File: src/rtl/sorted_result_serializer.sv
// Captures a sorted result vector in one handshake and streams it out one word
// per beat with index, last and duplicate-of-previous tags plus a distinct count.
module sorted_result_serializer #(
  parameter int NUMVALS = 16,
  parameter int SIZE    = 32,
  localparam int TOTAL  = 2 * NUMVALS,
  localparam int IDXW   = $clog2(2 * NUMVALS)
) (
  input  logic                    clk,
  input  logic                    rst,
  input  logic                    in_valid,
  output logic                    in_ready,
  input  logic [TOTAL*SIZE-1:0]   in_data,
  output logic                    out_valid,
  input  logic                    out_ready,
  output logic [SIZE-1:0]         out_data,
  output logic [IDXW-1:0]         out_index,
  output logic                    out_last,
  output logic                    out_dup,
  output logic                    done,
  output logic [IDXW:0]           uniq_count
);

  localparam logic [IDXW-1:0] LAST_IDX = IDXW'(TOTAL - 1);

  typedef enum logic {IDLE, STREAM} state_t;

  state_t          state, state_next;
  logic [SIZE-1:0] buffer [TOTAL];
  logic [IDXW-1:0] idx;
  logic [IDXW-1:0] idx_prev;
  logic [IDXW:0]   uniq_run;
  logic [IDXW:0]   uniq_inc;
  logic            xfer;
  logic            last_xfer;
  logic            capture;

  // Outputs are gated by out_valid so that every out_* field reads zero outside a stream.
  always_comb begin
    idx_prev  = idx - 1'b1;
    out_valid = (state == STREAM);
    out_data  = out_valid ? buffer[idx] : '0;
    out_index = out_valid ? idx : '0;
    out_last  = out_valid && (idx == LAST_IDX);
    out_dup   = out_valid && (idx != '0) && (buffer[idx] == buffer[idx_prev]);
    xfer      = out_valid && out_ready;
    last_xfer = xfer && out_last;
    uniq_inc  = uniq_run + (out_dup ? (IDXW+1)'(0) : (IDXW+1)'(1));
  end

  // Capture is allowed while idle, or in the very beat the final word leaves.
  always_comb begin
    state_next = state;
    in_ready   = 1'b0;
    if (!rst) in_ready = (state == IDLE) || last_xfer;
    capture = in_valid && in_ready;
    case (state)
      IDLE:    if (capture) state_next = STREAM;
      STREAM:  if (last_xfer && !capture) state_next = IDLE;
      default: state_next = IDLE;
    endcase
  end

  always_ff @(posedge clk) begin
    if (rst) state <= IDLE;
    else     state <= state_next;
  end

  always_ff @(posedge clk) begin
    if (rst) begin
      idx        <= '0;
      uniq_run   <= '0;
      done       <= 1'b0;
      uniq_count <= '0;
    end else begin
      done <= last_xfer;
      if (last_xfer) uniq_count <= uniq_inc;
      if (capture) begin
        idx      <= '0;
        uniq_run <= '0;
      end else if (xfer) begin
        idx      <= out_last ? '0 : idx + 1'b1;
        uniq_run <= uniq_inc;
      end
    end
  end

  // The word buffer needs no reset: its contents are never visible outside a stream.
  always_ff @(posedge clk) begin
    if (capture) begin
      for (int i = 0; i < TOTAL; i++) buffer[i] <= in_data[i*SIZE +: SIZE];
    end
  end

endmodule

File: config.mk
export PLATFORM = asap7
export DESIGN_NAME = sorted_result_serializer
export DESIGN_NICKNAME = d
export VERILOG_FILES = /design/src/rtl/sorted_result_serializer.sv
export SDC_FILE = /design/constraint.sdc
export NUM_CORES = 1
export LEC_CHECK = 0
export BUFFER_PORTS_ARGS = -buffer_cell BUFx4_ASAP7_75t_R
export CELL_PAD_IN_SITES_DETAIL_PLACEMENT = 0
export CELL_PAD_IN_SITES_GLOBAL_PLACEMENT = 1
export CORE_MARGIN = 1
export CORE_UTILIZATION = 46
export CORNER = WC
export CTS_BUF_LIST = BUFx4_ASAP7_75t_R BUFx8_ASAP7_75t_R
export CTS_CLUSTER_DIAMETER = 50
export DETAILED_ROUTE_END_ITERATION = 10
export GPL_TIMING_DRIVEN = 1
export MAX_ROUTING_LAYER = M5
export PLACE_DENSITY = 0.8
export RECOVER_POWER = 100
export SYNTH_ARGS = -nofsm -noshare
export SYNTH_HDL_FRONTEND = slang
export SYNTH_SLANG_ARGS = --single-unit
File: constraint.sdc
# times in ps, capacitances in fF
create_clock -name clk -period 970 [get_ports clk]
set_input_delay 0 -clock clk [delete_from_list [all_inputs] [get_ports clk]]
set_output_delay 0 -clock clk [all_outputs]
set_load 2 [all_outputs]
==> Implementation_results.wiki, run 1 <==
{| class="wikitable"
! Metric !! Value
|-
| M3 Track Usage GR || 40.0%
|-
| Global-route wire length before repair || 49,700 um
|-
| Vias per std cell || 8.03
|-
| Global-route usage over all layers || ~27%
|-
| Final period util || 102%
|-
| M4 track demand over resource || ~11%
|-
| Maximum number of pins on one net before global-route repair || 94
|-
| Most frequently used flop master after synthesis || DFFHQNx1_ASAP7_75t_R
|-
| Type of the setup path with the least slack || register to register
|-
| Number of clock buffers inserted by TritonCTS || 134
|-
| Tightest slew margin relative to the limit || -1.99%
|-
| Number of nets in the synthesized netlist || 8,098
|-
| Startpoint of the most critical register-to-register path || idx[2]
|-
| Setup repair after global routing missed its margin || true
|-
| Yosys cell types || 43
|-
| Outcome || finished with violations
|-
| Fin. max-slew vios || 48
|-
| Crit-path max FO || 82
|-
| DRC viols || 0
|-
| Minimum setup slack after placement || 18.9 ps
|-
| Sum of overflow across all layers after global routing || 0
|-
| Worst setup path start || idx[2]
|-
| Site Rows || around 160
|-
| Antenna-violating nets left || 0
|-
| Drt first pass iters || 6
|-
| Startpoint kind of the worst setup timing path || register
|-
| # nets final || 12,700
|-
| Worst setup margin || -22.4 ps
|-
| Power Dens Cells || roughly 3000 nW/um2
|-
| Crit path to || buffer[28][29]
|-
| Vias in the first global route || 71,700
|-
| DR WL/cell || 3.49 um
|-
| Vertical extent of the die || 45.0 um
|-
| Width of the die || between 40 and 50 um
|-
| Layout area overhead || 48.4%
|-
| Data arrival time of the critical path || 1148 ps
|-
| Die Outline Area || 2020 um2
|-
| Num Clock Sinks || 1,048
|-
| Post-DP HPWL || 27,800 um
|-
| Largest clock skew in the final design || 14.1 ps
|-
| Critical path capture point type || register
|-
| Failing checks || negative hold slack, max-slew violations, negative setup slack
|-
| Count of final setup violators || 81
|-
| Synth Instances || 7,070
|-
| Final hold viol count || 812
|-
| Placeable Area || 1830 um2
|-
| GR Layer Usage M2 || roughly 47%
|-
| Number of warnings issued by yosys || 1
|-
| Hold WC Path Type || primary input to register
|-
| Worst ir drop on vdd || 0.00188 V
|-
| Wire length reported by the detailed router || about 42,000 um
|-
| Deepest level of the CTS H-tree || 4
|-
| Combined area of all synthesized cells || 850 um2
|-
| Starting density of the core || between 40 and 50%
|-
| Global-route layer with the greatest usage || M2
|-
| Filler instances || slightly above 8,000
|-
| R2R Setup Slk || -22 ps
|-
| Most frequent cells in the layout || 3,849 x BUFx2_ASAP7_75t_R, 1,329 x AO21x1_ASAP7_75t_R, 1,123 x BUFx4_ASAP7_75t_R, 1,096 x NOR2x1_ASAP7_75t_R, 1,041 x DFFHQNx1_ASAP7_75t_R
|-
| Async set or reset register ratio after synthesis || 0%
|-
| Global placer's final weighted congestion || 0.805
|-
| TritonCTS clock tree || built
|-
| Count of routing violations after the opening detailed-route iteration || 3,077
|-
| WP data required || 1126 ps
|-
| Least-Margin Pin Slew || 326 ps
|-
| Portion of the post-synthesis area used by sequential elements || between 30% and 40%
|-
| Total via count after detailed routing || 97,500
|-
| Fin Hold WS || -61.8 ps
|-
| Fraction of final layout cells with drive strength greater than 1 || a little under three fifths
|-
| Leak || 15,900 nW
|-
| Port Buffers || 1,075
|-
| Maxcap violations || 0
|-
| Ports placed on the boundary || 1,076
|-
| Capture point of the worst reg-to-reg path || buffer[28][29]
|-
| Leading cell type in the layout, fill and taps excluded || BUFx2_ASAP7_75t_R
|-
| Seq cells post-synth || 1,048
|-
| Diode insertion count for antenna repair || 0
|-
| Clock transition at path regs || 22 ps
|-
| Clock Root Buffer || BUFx8_ASAP7_75t_R
|-
| Latest clock arrival within the worst-skew pair || between 150 and 200 ps
|-
| Maximum number of buffers from clock root to sink || 3
|-
| Final period demand of the worst path || 992 ps
|-
| R2r worst-path depth || 12
|-
| Achievable clock frequency || 1.01 GHz
|-
| Average cell area after synthesis || between 0.1 and 0.15 um2
|}
cell usage after synthesis, types with 38 or more instances:
cell	count	share of area (%)
NAND2x1_ASAP7_75t_R	565	5.8
AO21x1_ASAP7_75t_R	1329	14
OA22x2_ASAP7_75t_R	74	1.3
DFFHQNx1_ASAP7_75t_R	1048	36
NOR2x1_ASAP7_75t_R	1097	11
BUFx3_ASAP7_75t_R	159	1.6
AO33x2_ASAP7_75t_R	38	0.65
AND3x1_ASAP7_75t_R	101	1.0
OA222x2_ASAP7_75t_R	121	2.5
OR3x1_ASAP7_75t_R	355	3.7
AND2x2_ASAP7_75t_R	280	2.9
OA211x2_ASAP7_75t_R	568	7.8
AO32x1_ASAP7_75t_R	38	0.52
INVx1_ASAP7_75t_R	556	2.9
OA21x2_ASAP7_75t_R	39	0.47
BUFx2_ASAP7_75t_R	470	4.0
power breakdown:
group          internal, W  total (W)  leakage (nW)  switching (W)
Sequential         0.00128    0.00154          3160       0.000264
Clock             0.000492   0.000896           616       0.000403
Combinational     0.000813    0.00134         12100       0.000515
Total              0.00258    0.00378         15900        0.00118
layout make-up:
type	count	area, um2	area share [%]
Timing Repair Buffer	5088	413	32.8
Clock inverter	29	2.76	0.219
Multi-Input combinational cell	4827	472	37.4
Clock buffer	197	31.4	2.49
Timing Repair inverter	1	0.0875	0.00694
Tap cell	396	11.5	0.916
Sequential cell	1048	306	24.3
Inverter	558	24.7	1.96
critical path, stage by stage (launching register included):
cell,delay [ps]
DFFHQNx3_ASAP7_75t_R,121
BUFx2_ASAP7_75t_R,52
BUFx2_ASAP7_75t_R,40
BUFx8_ASAP7_75t_R,59
OR5x1_ASAP7_75t_R,88
INVx1_ASAP7_75t_R,39
AND2x2_ASAP7_75t_R,54
OA21x2_ASAP7_75t_R,43
AND2x6_ASAP7_75t_R,94
BUFx4_ASAP7_75t_R,186
NOR2x1_ASAP7_75t_R,66
AO21x1_ASAP7_75t_R,45
BUFx2_ASAP7_75t_R,32
metrics by stage:
stage	area [um2]	util, %	instances	setup TNS [ps]	power [W]
after floorplan	850	-	7070	0	0.00220
after global placement	949	51.8	8163	0	0.00248
after detailed placement	949	51.8	8163	0	0.00249
after CTS	1110	60.8	10100	0	0.00350
after global routing	1260	68.9	12100	-286	0.00382
final	1260	68.9	12100	-446	0.00378
how the worst min path moves through the flow:
stage	from	to	slack, ps	depth (start not counted)
after floorplan	in_data[32]	buffer[1][0]	13	1
after global placement	in_data[422]	buffer[13][6]	50	2
after detailed placement	in_data[401]	buffer[12][17]	51	2
after CTS	in_data[905]	buffer[28][9]	-130	2
after global routing	in_data[195]	buffer[6][3]	-74	4
final	in_data[195]	buffer[6][3]	-62	4
logic make-up (layout without fill, tap and decap cells):
family,Yosys count,count (layout),share of synthesized area [%]
and+or+nand+nor,2459,2459,25.5
AOI/OAI and AO/OA,2329,2329,29.2
buffers and inverters,1195,5873,8.67
DFF,1048,1048,36.0
xor gates and xnor gates,39,39,0.743
sequential cells by signal, indices dropped and copies added, names as in the netlist, named ones only:
register	cells
done	1
out_valid	1
buffer	1024
uniq_run	6
uniq_count	6
idx	5
per-layer routing:
| metal | up-vias | part of all wire, % | wire length (um) |
|---|---|---|---|
| M5 | 0 | 5.3 | 2260 |
| M6 | 0 | 0 | 0 |
| M3 | 11400 | 47 | 19700 |
| M1 | 33500 | - | - |
| M4 | 1759 | 18 | 7680 |
| M2 | 50800 | 30 | 12700 |
| M7 | - | 0 | 0 |
timing repair:
item                                   in CTS  in global routing
gates resized for setup                   110                 19
setup buffers                              29                  4
cloned                                     10                  1
endpoints found under the hold margin    1048               1048
hold buffers                             1686               2026
pin swaps                                  10                 12
setup endpoints to repair                   1                  1
No activity file was read; power rests on OpenSTA's default activity.
==> run 2, diff against run 1 <==
- RECOVER_POWER: 100 -> not set
==> Implementation_results.wiki, run 2 (same netlist as run 1, synthesis figures left out) <==
{| class="wikitable"
! Metric !! Value
|-
| Drt first pass iters || 5
|-
| Count of final setup violators || 1
|-
| Port Buffers || 1,075
|-
| CP dominant cell by count || AO21x1_ASAP7_75t_R
|-
| Final period demand of the worst path || 989 ps
|-
| Type of the setup path with the least slack || register to primary output
|-
| DRC viols || 0
|-
| Flip-flop count of the largest register after layout || 1,024
|-
| Setup repair after global routing missed its margin || true
|-
| Antenna-violating nets left || 0
|-
| Latest clock arrival within the worst-skew pair || 165 ps
|-
| R2R Setup Slk || 6 ps
|-
| Layout Cell Area excl Fill || 1260 um2
|-
| Filler instances || 8,036
|-
| Largest stage delay on the critical path || roughly 120 ps
|-
| Post-DP HPWL || 27,800 um
|-
| Number of clock buffers inserted by TritonCTS || 134
|-
| # nets final || 12,700
|-
| Ports placed on the boundary || 1,076
|-
| Number of cells traversed by the worst hold path || 4
|-
| Failing checks || negative hold slack, negative setup slack
|-
| Final period util || 102%
|-
| Crit-path max FO || 74
|-
| Placeable Area || 1830 um2
|-
| DR WL/cell || ~3.5 um
|-
| Hold WC Path Type || primary input to register
|-
| Register with the most flip-flops || buffer
|-
| Startpoint kind of the worst setup timing path || register
|-
| Vertical extent of the die || 45.0 um
|-
| Achievable clock frequency || 1.01 GHz
|-
| Data arrival time of the critical path || 989 ps
|-
| Width of the die || 45.0 um
|-
| Power Dens Cells || 2990 nW/um2
|-
| Largest registers || buffer x1024, uniq_count x6, uniq_run x6
|-
| Leading cell type in the layout, fill and taps excluded || BUFx2_ASAP7_75t_R
|-
| WP data required || 970 ps
|-
| Tightest slew margin relative to the limit || 20.2%
|-
| Least-Margin Pin Slew || 255 ps
|-
| Num Clock Sinks || around 1,000
|-
| Deepest level of the CTS H-tree || 4
|-
| Endpoint of the worst hold-timing path || buffer[6][3]
|-
| Sum of overflow across all layers after global routing || 0
|-
| Count of routing violations after the opening detailed-route iteration || 3,161
|-
| Worst setup margin || -18.7 ps
|-
| Total number of cells along the worst setup path || 13
|-
| Critical path capture point type || primary output
|-
| Fraction of final layout cells with drive strength greater than 1 || 55.6%
|-
| Worst ir drop on vdd || ~0.0019 V
|-
| Global-route usage over all layers || 27.4%
|-
| Fin Hold WS || -60.9 ps
|-
| Max stage delay cell, worst path || DFFHQNx3_ASAP7_75t_R
|-
| Total via count after detailed routing || ~97,000
|-
| Site Rows || 158
|-
| Global-route wire length before repair || roughly 50,000 um
|-
| Cell-by-cell trace of the critical path || BUFx12f -> BUFx10 -> AND2x2 -> AO21x1 -> OA22x2 -> AO21x1 -> OA211x2 -> XOR2x2 -> OR4x1 -> OR5x1 -> OR4x2 -> NOR2x2 -> BUFx6f
|-
| Cell area after placement || ~950 um2
|-
| Total chip power || ~0.0038 W
|-
| Vias in the first global route || a little over 70,000
|-
| Largest clock skew in the final design || 14.5 ps
|-
| Starting density of the core || 46.4%
|-
| Most frequent cells in the layout || 3,823 x BUFx2_ASAP7_75t_R, 1,329 x AO21x1_ASAP7_75t_R, 1,120 x BUFx4_ASAP7_75t_R, 1,096 x NOR2x1_ASAP7_75t_R, 1,040 x DFFHQNx1_ASAP7_75t_R
|-
| Final hold viol count || 812
|-
| R2r worst-path depth || 15
|-
| Capture point of the worst reg-to-reg path || uniq_run[3]
|-
| Global placer's final weighted congestion || 0.805
|-
| Maximum number of pins on one net before global-route repair || 94
|-
| Fin. max-slew vios || 0
|-
| Worst path buffer plus inverter count || 3
|-
| Clock transition at path regs || about 23 ps
|-
| Vias per std cell || approximately 8.0
|-
| Diode insertion count for antenna repair || 0
|-
| Die Outline Area || approximately 2000 um2
|-
| TritonCTS clock tree || built
|-
| Leak || 16,000 nW
|-
| Delay-heaviest family, CP || simple AND/OR/NAND/NOR gates
|-
| Maximum number of buffers from clock root to sink || 3
|-
| Layout area overhead || 48.5%
|-
| Wire length reported by the detailed router || 42,300 um
|-
| Maxcap violations || 0
|-
| Hold_sp || in_data[195]
|-
| Outcome || finished with violations
|-
| Clock Root Buffer || BUFx8_ASAP7_75t_R
|-
| Startpoint of the most critical register-to-register path || idx[0]
|}
run 2: per-stage QoR:
| step | cells | utilization, % | setup slack (ps) | TNS (ps) |
|---|---|---|---|---|
| 6_report | 12100 | 68.9 | -18.7 | -18.7 |
| 5_1_grt | 12100 | 68.9 | -22.3 | -22.3 |
| 4_1_cts | 10100 | 60.8 | 1.58 | 0 |
| 3_5_place_dp | 8163 | 51.8 | 18.9 | 0 |
| 3_3_place_gp | 8163 | 51.8 | 23.7 | 0 |
| 2_1_floorplan | 7070 | - | 137 | 0 |
run 2: report_power, final:
part / internal [W] / switching, W
sequential: 0.00128 / 0.000264
clock: 0.000492 / 0.000403
combinational: 0.000813 / 0.000515
run 2: worst max path at each step:
| stage | slack [ps] | from | endpoint |
|---|---|---|---|
| after floorplan | 137 | idx[0] | uniq_run[1] |
| after global placement | 24 | idx[1] | uniq_run[3] |
| after detailed placement | 19 | idx[1] | uniq_run[3] |
| after CTS | 2 | register | out_dup |
| after global routing | -22 | idx[0] | out_dup |
| final | -19 | idx[0] | out_dup |
run 2: area by class of cell:
| type | count | area (um2) | share of cell area (%) |
|---|---|---|---|
| Multi-Input combinational cell | 4827 | 472 | 37.4 |
| Timing Repair Buffer | 5088 | 415 | 32.8 |
| Timing Repair inverter | 1 | 0.0875 | 0.00693 |
| Clock inverter | 29 | 2.76 | 0.218 |
| Inverter | 558 | 24.7 | 1.96 |
| Clock buffer | 197 | 31.4 | 2.49 |
| Sequential cell | 1048 | 306 | 24.2 |
| Tap cell | 396 | 11.5 | 0.915 |
run 2: worst min-delay path: cells and delay by family:
kind	cells	cell delay, ps
AO/OA/AOI/OAI	1	32
buffers and inverters	3	88
run 2: repair_timing:
action	in CTS	in global routing
hold buffers	1686	2026
gates cloned	10	1
hold endpoints to repair	1048	1048
pin swaps	10	12
resized for setup	110	19
setup buffers	29	4
setup endpoints to repair	1	1
run 2: routing by layer:
metal	track usage (%)	routed length, um	vias to the layer above
M1	-	-	33500
M4	10.8	7820	1814
M7	-	0	-
M5	5.60	2270	0
M3	40.0	19700	11600
M2	47.1	12500	50500
M6	-	0	0
==> run 3, diff against run 2 <==
- MAX_ROUTING_LAYER: M5 -> not set
==> Implementation_results.wiki, run 3 (same netlist as run 1, synthesis figures left out) <==
{| class="wikitable"
! Metric !! Value
|-
| Hold_sp || in_data[590]
|-
| Final std cells w/o fill || between 10,000 and 15,000
|-
| Failing checks || negative hold slack, negative setup slack
|-
| Critical path capture point type || primary output
|-
| Multi-input combinational cell area || 472 um2
|-
| Type of the setup path with the least slack || register to primary output
|-
| Number of cells traversed by the worst hold path || 4
|-
| Site Rows || 158
|-
| Hold WC Path Type || primary input to register
|-
| Startpoint of the most critical register-to-register path || idx[0]
|-
| Final period demand of the worst path || 1015 ps
|-
| Drt first pass iters || 5
|-
| Fraction of power consumed by combinational cells || 34.7%
|-
| Setup_tns || -364 ps
|-
| Vias in the first global route || around 73,000
|-
| Filler instances || 7,939
|-
| Diode insertion count for antenna repair || 0
|-
| Largest stage delay on the critical path || 128 ps
|-
| Fraction of final layout cells with drive strength greater than 1 || 55.7%
|-
| CP dominant cell by count || BUFx6f_ASAP7_75t_R
|-
| Global-route usage over all layers || 21.4%
|-
| Wire length reported by the detailed router || 43,200 um
|-
| Ports placed on the boundary || between 1,000 and 1,500
|-
| Flip-flop count of the largest register after layout || 1,024
|-
| Data arrival time of the critical path || ~1000 ps
|-
| Number of clock buffers inserted by TritonCTS || between 100 and 150
|-
| Startpoint kind of the worst setup timing path || register
|-
| Final hold viol count || 708
|-
| Least-Margin Pin Slew || 272 ps
|-
| Sum of overflow across all layers after global routing || 0
|-
| Width of the die || 45.0 um
|-
| Setup repair after global routing missed its margin || true
|-
| Register with the most flip-flops || buffer
|-
| Port Buffers || 1,075
|-
| Layout Cell Area excl Fill || 1270 um2
|-
| R2R Setup Slk || -14 ps
|-
| Outcome || finished with violations
|-
| Leak || 16,000 nW
|-
| Largest clock skew in the final design || between 20 and 25 ps
|-
| R2r worst-path depth || 13
|-
| DR WL/cell || around 3.6 um
|-
| Sequential Area || 306 um2
|-
| TritonCTS clock tree || built
|-
| Power Dens Cells || about 3000 nW/um2
|-
| Final period util || 105%
|-
| Antenna-violating nets left || 0
|-
| Largest registers || buffer x1024, uniq_count x6, uniq_run x6
|-
| Sw frac || 31.5%
|-
| Most frequent cells in the layout || 3,831 x BUFx2_ASAP7_75t_R, 1,329 x AO21x1_ASAP7_75t_R, 1,119 x BUFx4_ASAP7_75t_R, 1,097 x NOR2x1_ASAP7_75t_R, 1,040 x DFFHQNx1_ASAP7_75t_R
|-
| Vias per std cell || just over 8
|-
| Post-DP HPWL || 28,100 um
|-
| Global placer's final weighted congestion || 0.704
|-
| Global-route wire length before repair || 50,300 um
|-
| Deepest level of the CTS H-tree || 4
|-
| Instance count after placement with tap cells included || 8,159
|-
| WL M4 || about 8600 um
|-
| Cell internal power dissipation || 0.00257 W
|-
| Fin Hold WS || -71.9 ps
|-
| Placeable Area || roughly 1800 um2
|-
| Clk network pwr share || 24.3%
|-
| Fin. max-slew vios || 0
|-
| Delay-heaviest family, CP || simple AND/OR/NAND/NOR gates
|-
| Worst setup margin || -44.9 ps
|-
| Die Outline Area || 2020 um2
|-
| WP data required || around 970 ps
|-
| Cell-by-cell trace of the critical path || BUFx6f -> BUFx10 -> OA211x2 -> OR3x1 -> OA21x2 -> AO32x1 -> NOR2x1 -> XOR2x2 -> OR5x1 -> OR4x2 -> NOR2x2 -> BUFx6f
|-
| Leading cell type in the layout, fill and taps excluded || BUFx2_ASAP7_75t_R
|-
| Max stage delay cell, worst path || DFFHQNx3_ASAP7_75t_R
|-
| Crit-path max FO || 70
|-
| Capture point of the worst reg-to-reg path || buffer[17][16]
|-
| Cell area after placement || ~950 um2
|-
| Maximum number of pins on one net before global-route repair || 99
|-
| Total via count after detailed routing || approximately 98,000
|-
| Clock transition at path regs || about 24 ps
|-
| Sequential power share || 41.0%
|-
| Tightest slew margin relative to the limit || 15.1%
|-
| Layout area overhead || 49.0%
|-
| Vertical extent of the die || roughly 45 um
|-
| Clock Root Buffer || BUFx8_ASAP7_75t_R
|-
| Count of routing violations after the opening detailed-route iteration || 3,165
|-
| Maximum number of buffers from clock root to sink || 3
|-
| Achievable clock frequency || between 0.9 and 1 GHz
|-
| Total chip power || 0.00377 W
|-
| M2 Wirelength || 12,000 um
|-
| Starting density of the core || 46.4%
|-
| Net switching power || 0.00119 W
|-
| Endpoint of the worst hold-timing path || buffer[18][14]
|-
| DRC viols || 0
|-
| Routed length on M3 || approximately 19,000 um
|-
| Num Clock Sinks || approximately 1,000
|-
| Count of final setup violators || 66
|-
| Maxcap violations || 0
|-
| Worst ir drop on vdd || 0.00231 V
|-
| Latest clock arrival within the worst-skew pair || 176 ps
|-
| Worst path buffer plus inverter count || 3
|-
| # nets final || about 13,000
|}
[run 3: cell count changes in the layout (fill, tap and decap cells not counted), moves of 5 or more]
cell,delta
BUFx10_ASAP7_75t_R,+8
BUFx6f_ASAP7_75t_R,-16
BUFx5_ASAP7_75t_R,+7
BUFx2_ASAP7_75t_R,+8
AND2x2_ASAP7_75t_R,-5
BUFx12f_ASAP7_75t_R,+7
BUFx3_ASAP7_75t_R,-13
BUFx8_ASAP7_75t_R,+9
[run 3: timing repair]
item,in CTS,in global routing
endpoints found under the hold margin,1048,1048
hold buffers,1683,2028
gates cloned,8,8
setup buffers,14,29
endpoints found under the setup margin,1,6
pin swaps,13,27
resized for setup,113,47
[run 3: final cells by class]
cell class | instances | area share, %
Tap cell | 396 | 0.912
Clock inverter | 33 | 0.242
Inverter | 558 | 1.97
Clock buffer | 199 | 2.53
Multi-Input combinational cell | 4827 | 37.3
Timing Repair Buffer | 5097 | 32.9
Sequential cell | 1048 | 24.1
[run 3: how the worst max path moves through the flow]
stage                        endpoint  slack (ps)  cells after the start
after CTS                     out_dup         -16                     13
after global routing          out_dup         -50                     12
after global placement    uniq_run[3]          41                     14
after floorplan           uniq_run[1]         137                     15
after detailed placement  uniq_run[3]          39                     14
final                         out_dup         -45                     12
[run 3: metal layers]
layer	part of all wire [%]	track usage (%)
M2	28	44.1
M3	44	38.7
M4	20	15.2
M5	8.1	7.87
M6	0.44	0.411
M7	0.24	0.241
[run 3: metrics by stage]
stage               worst slack (ps)  utilization [%]
finish                         -44.9             69.2
CTS                            -15.5             60.8
global route                   -50.4             69.2
global placement                40.7             51.8
floorplan                        137                -
detailed placement              38.7             51.8
[run 3: power by group through the flow]
| stage | clock [W] | combinational (W) | sequential (W) |
|---|---|---|---|
| 2_1_floorplan | 0 | 0.000733 | 0.00147 |
| 3_3_place_gp | 0 | 0.000929 | 0.00156 |
| 3_5_place_dp | 0 | 0.000936 | 0.00156 |
| 4_1_cts | 0.000886 | 0.00111 | 0.00153 |
| 5_1_grt | 0.000937 | 0.00133 | 0.00154 |
| 6_report | 0.000917 | 0.00131 | 0.00154 |
[run 3: worst register-to-register path, delay by kind of cell (launching register included)]
kind	cells	stage delay [ps]
AOI/OAI and AO/OA	2	89
buffers and inverters	6	392
DFF	1	119
and+or+nand+nor	5	372
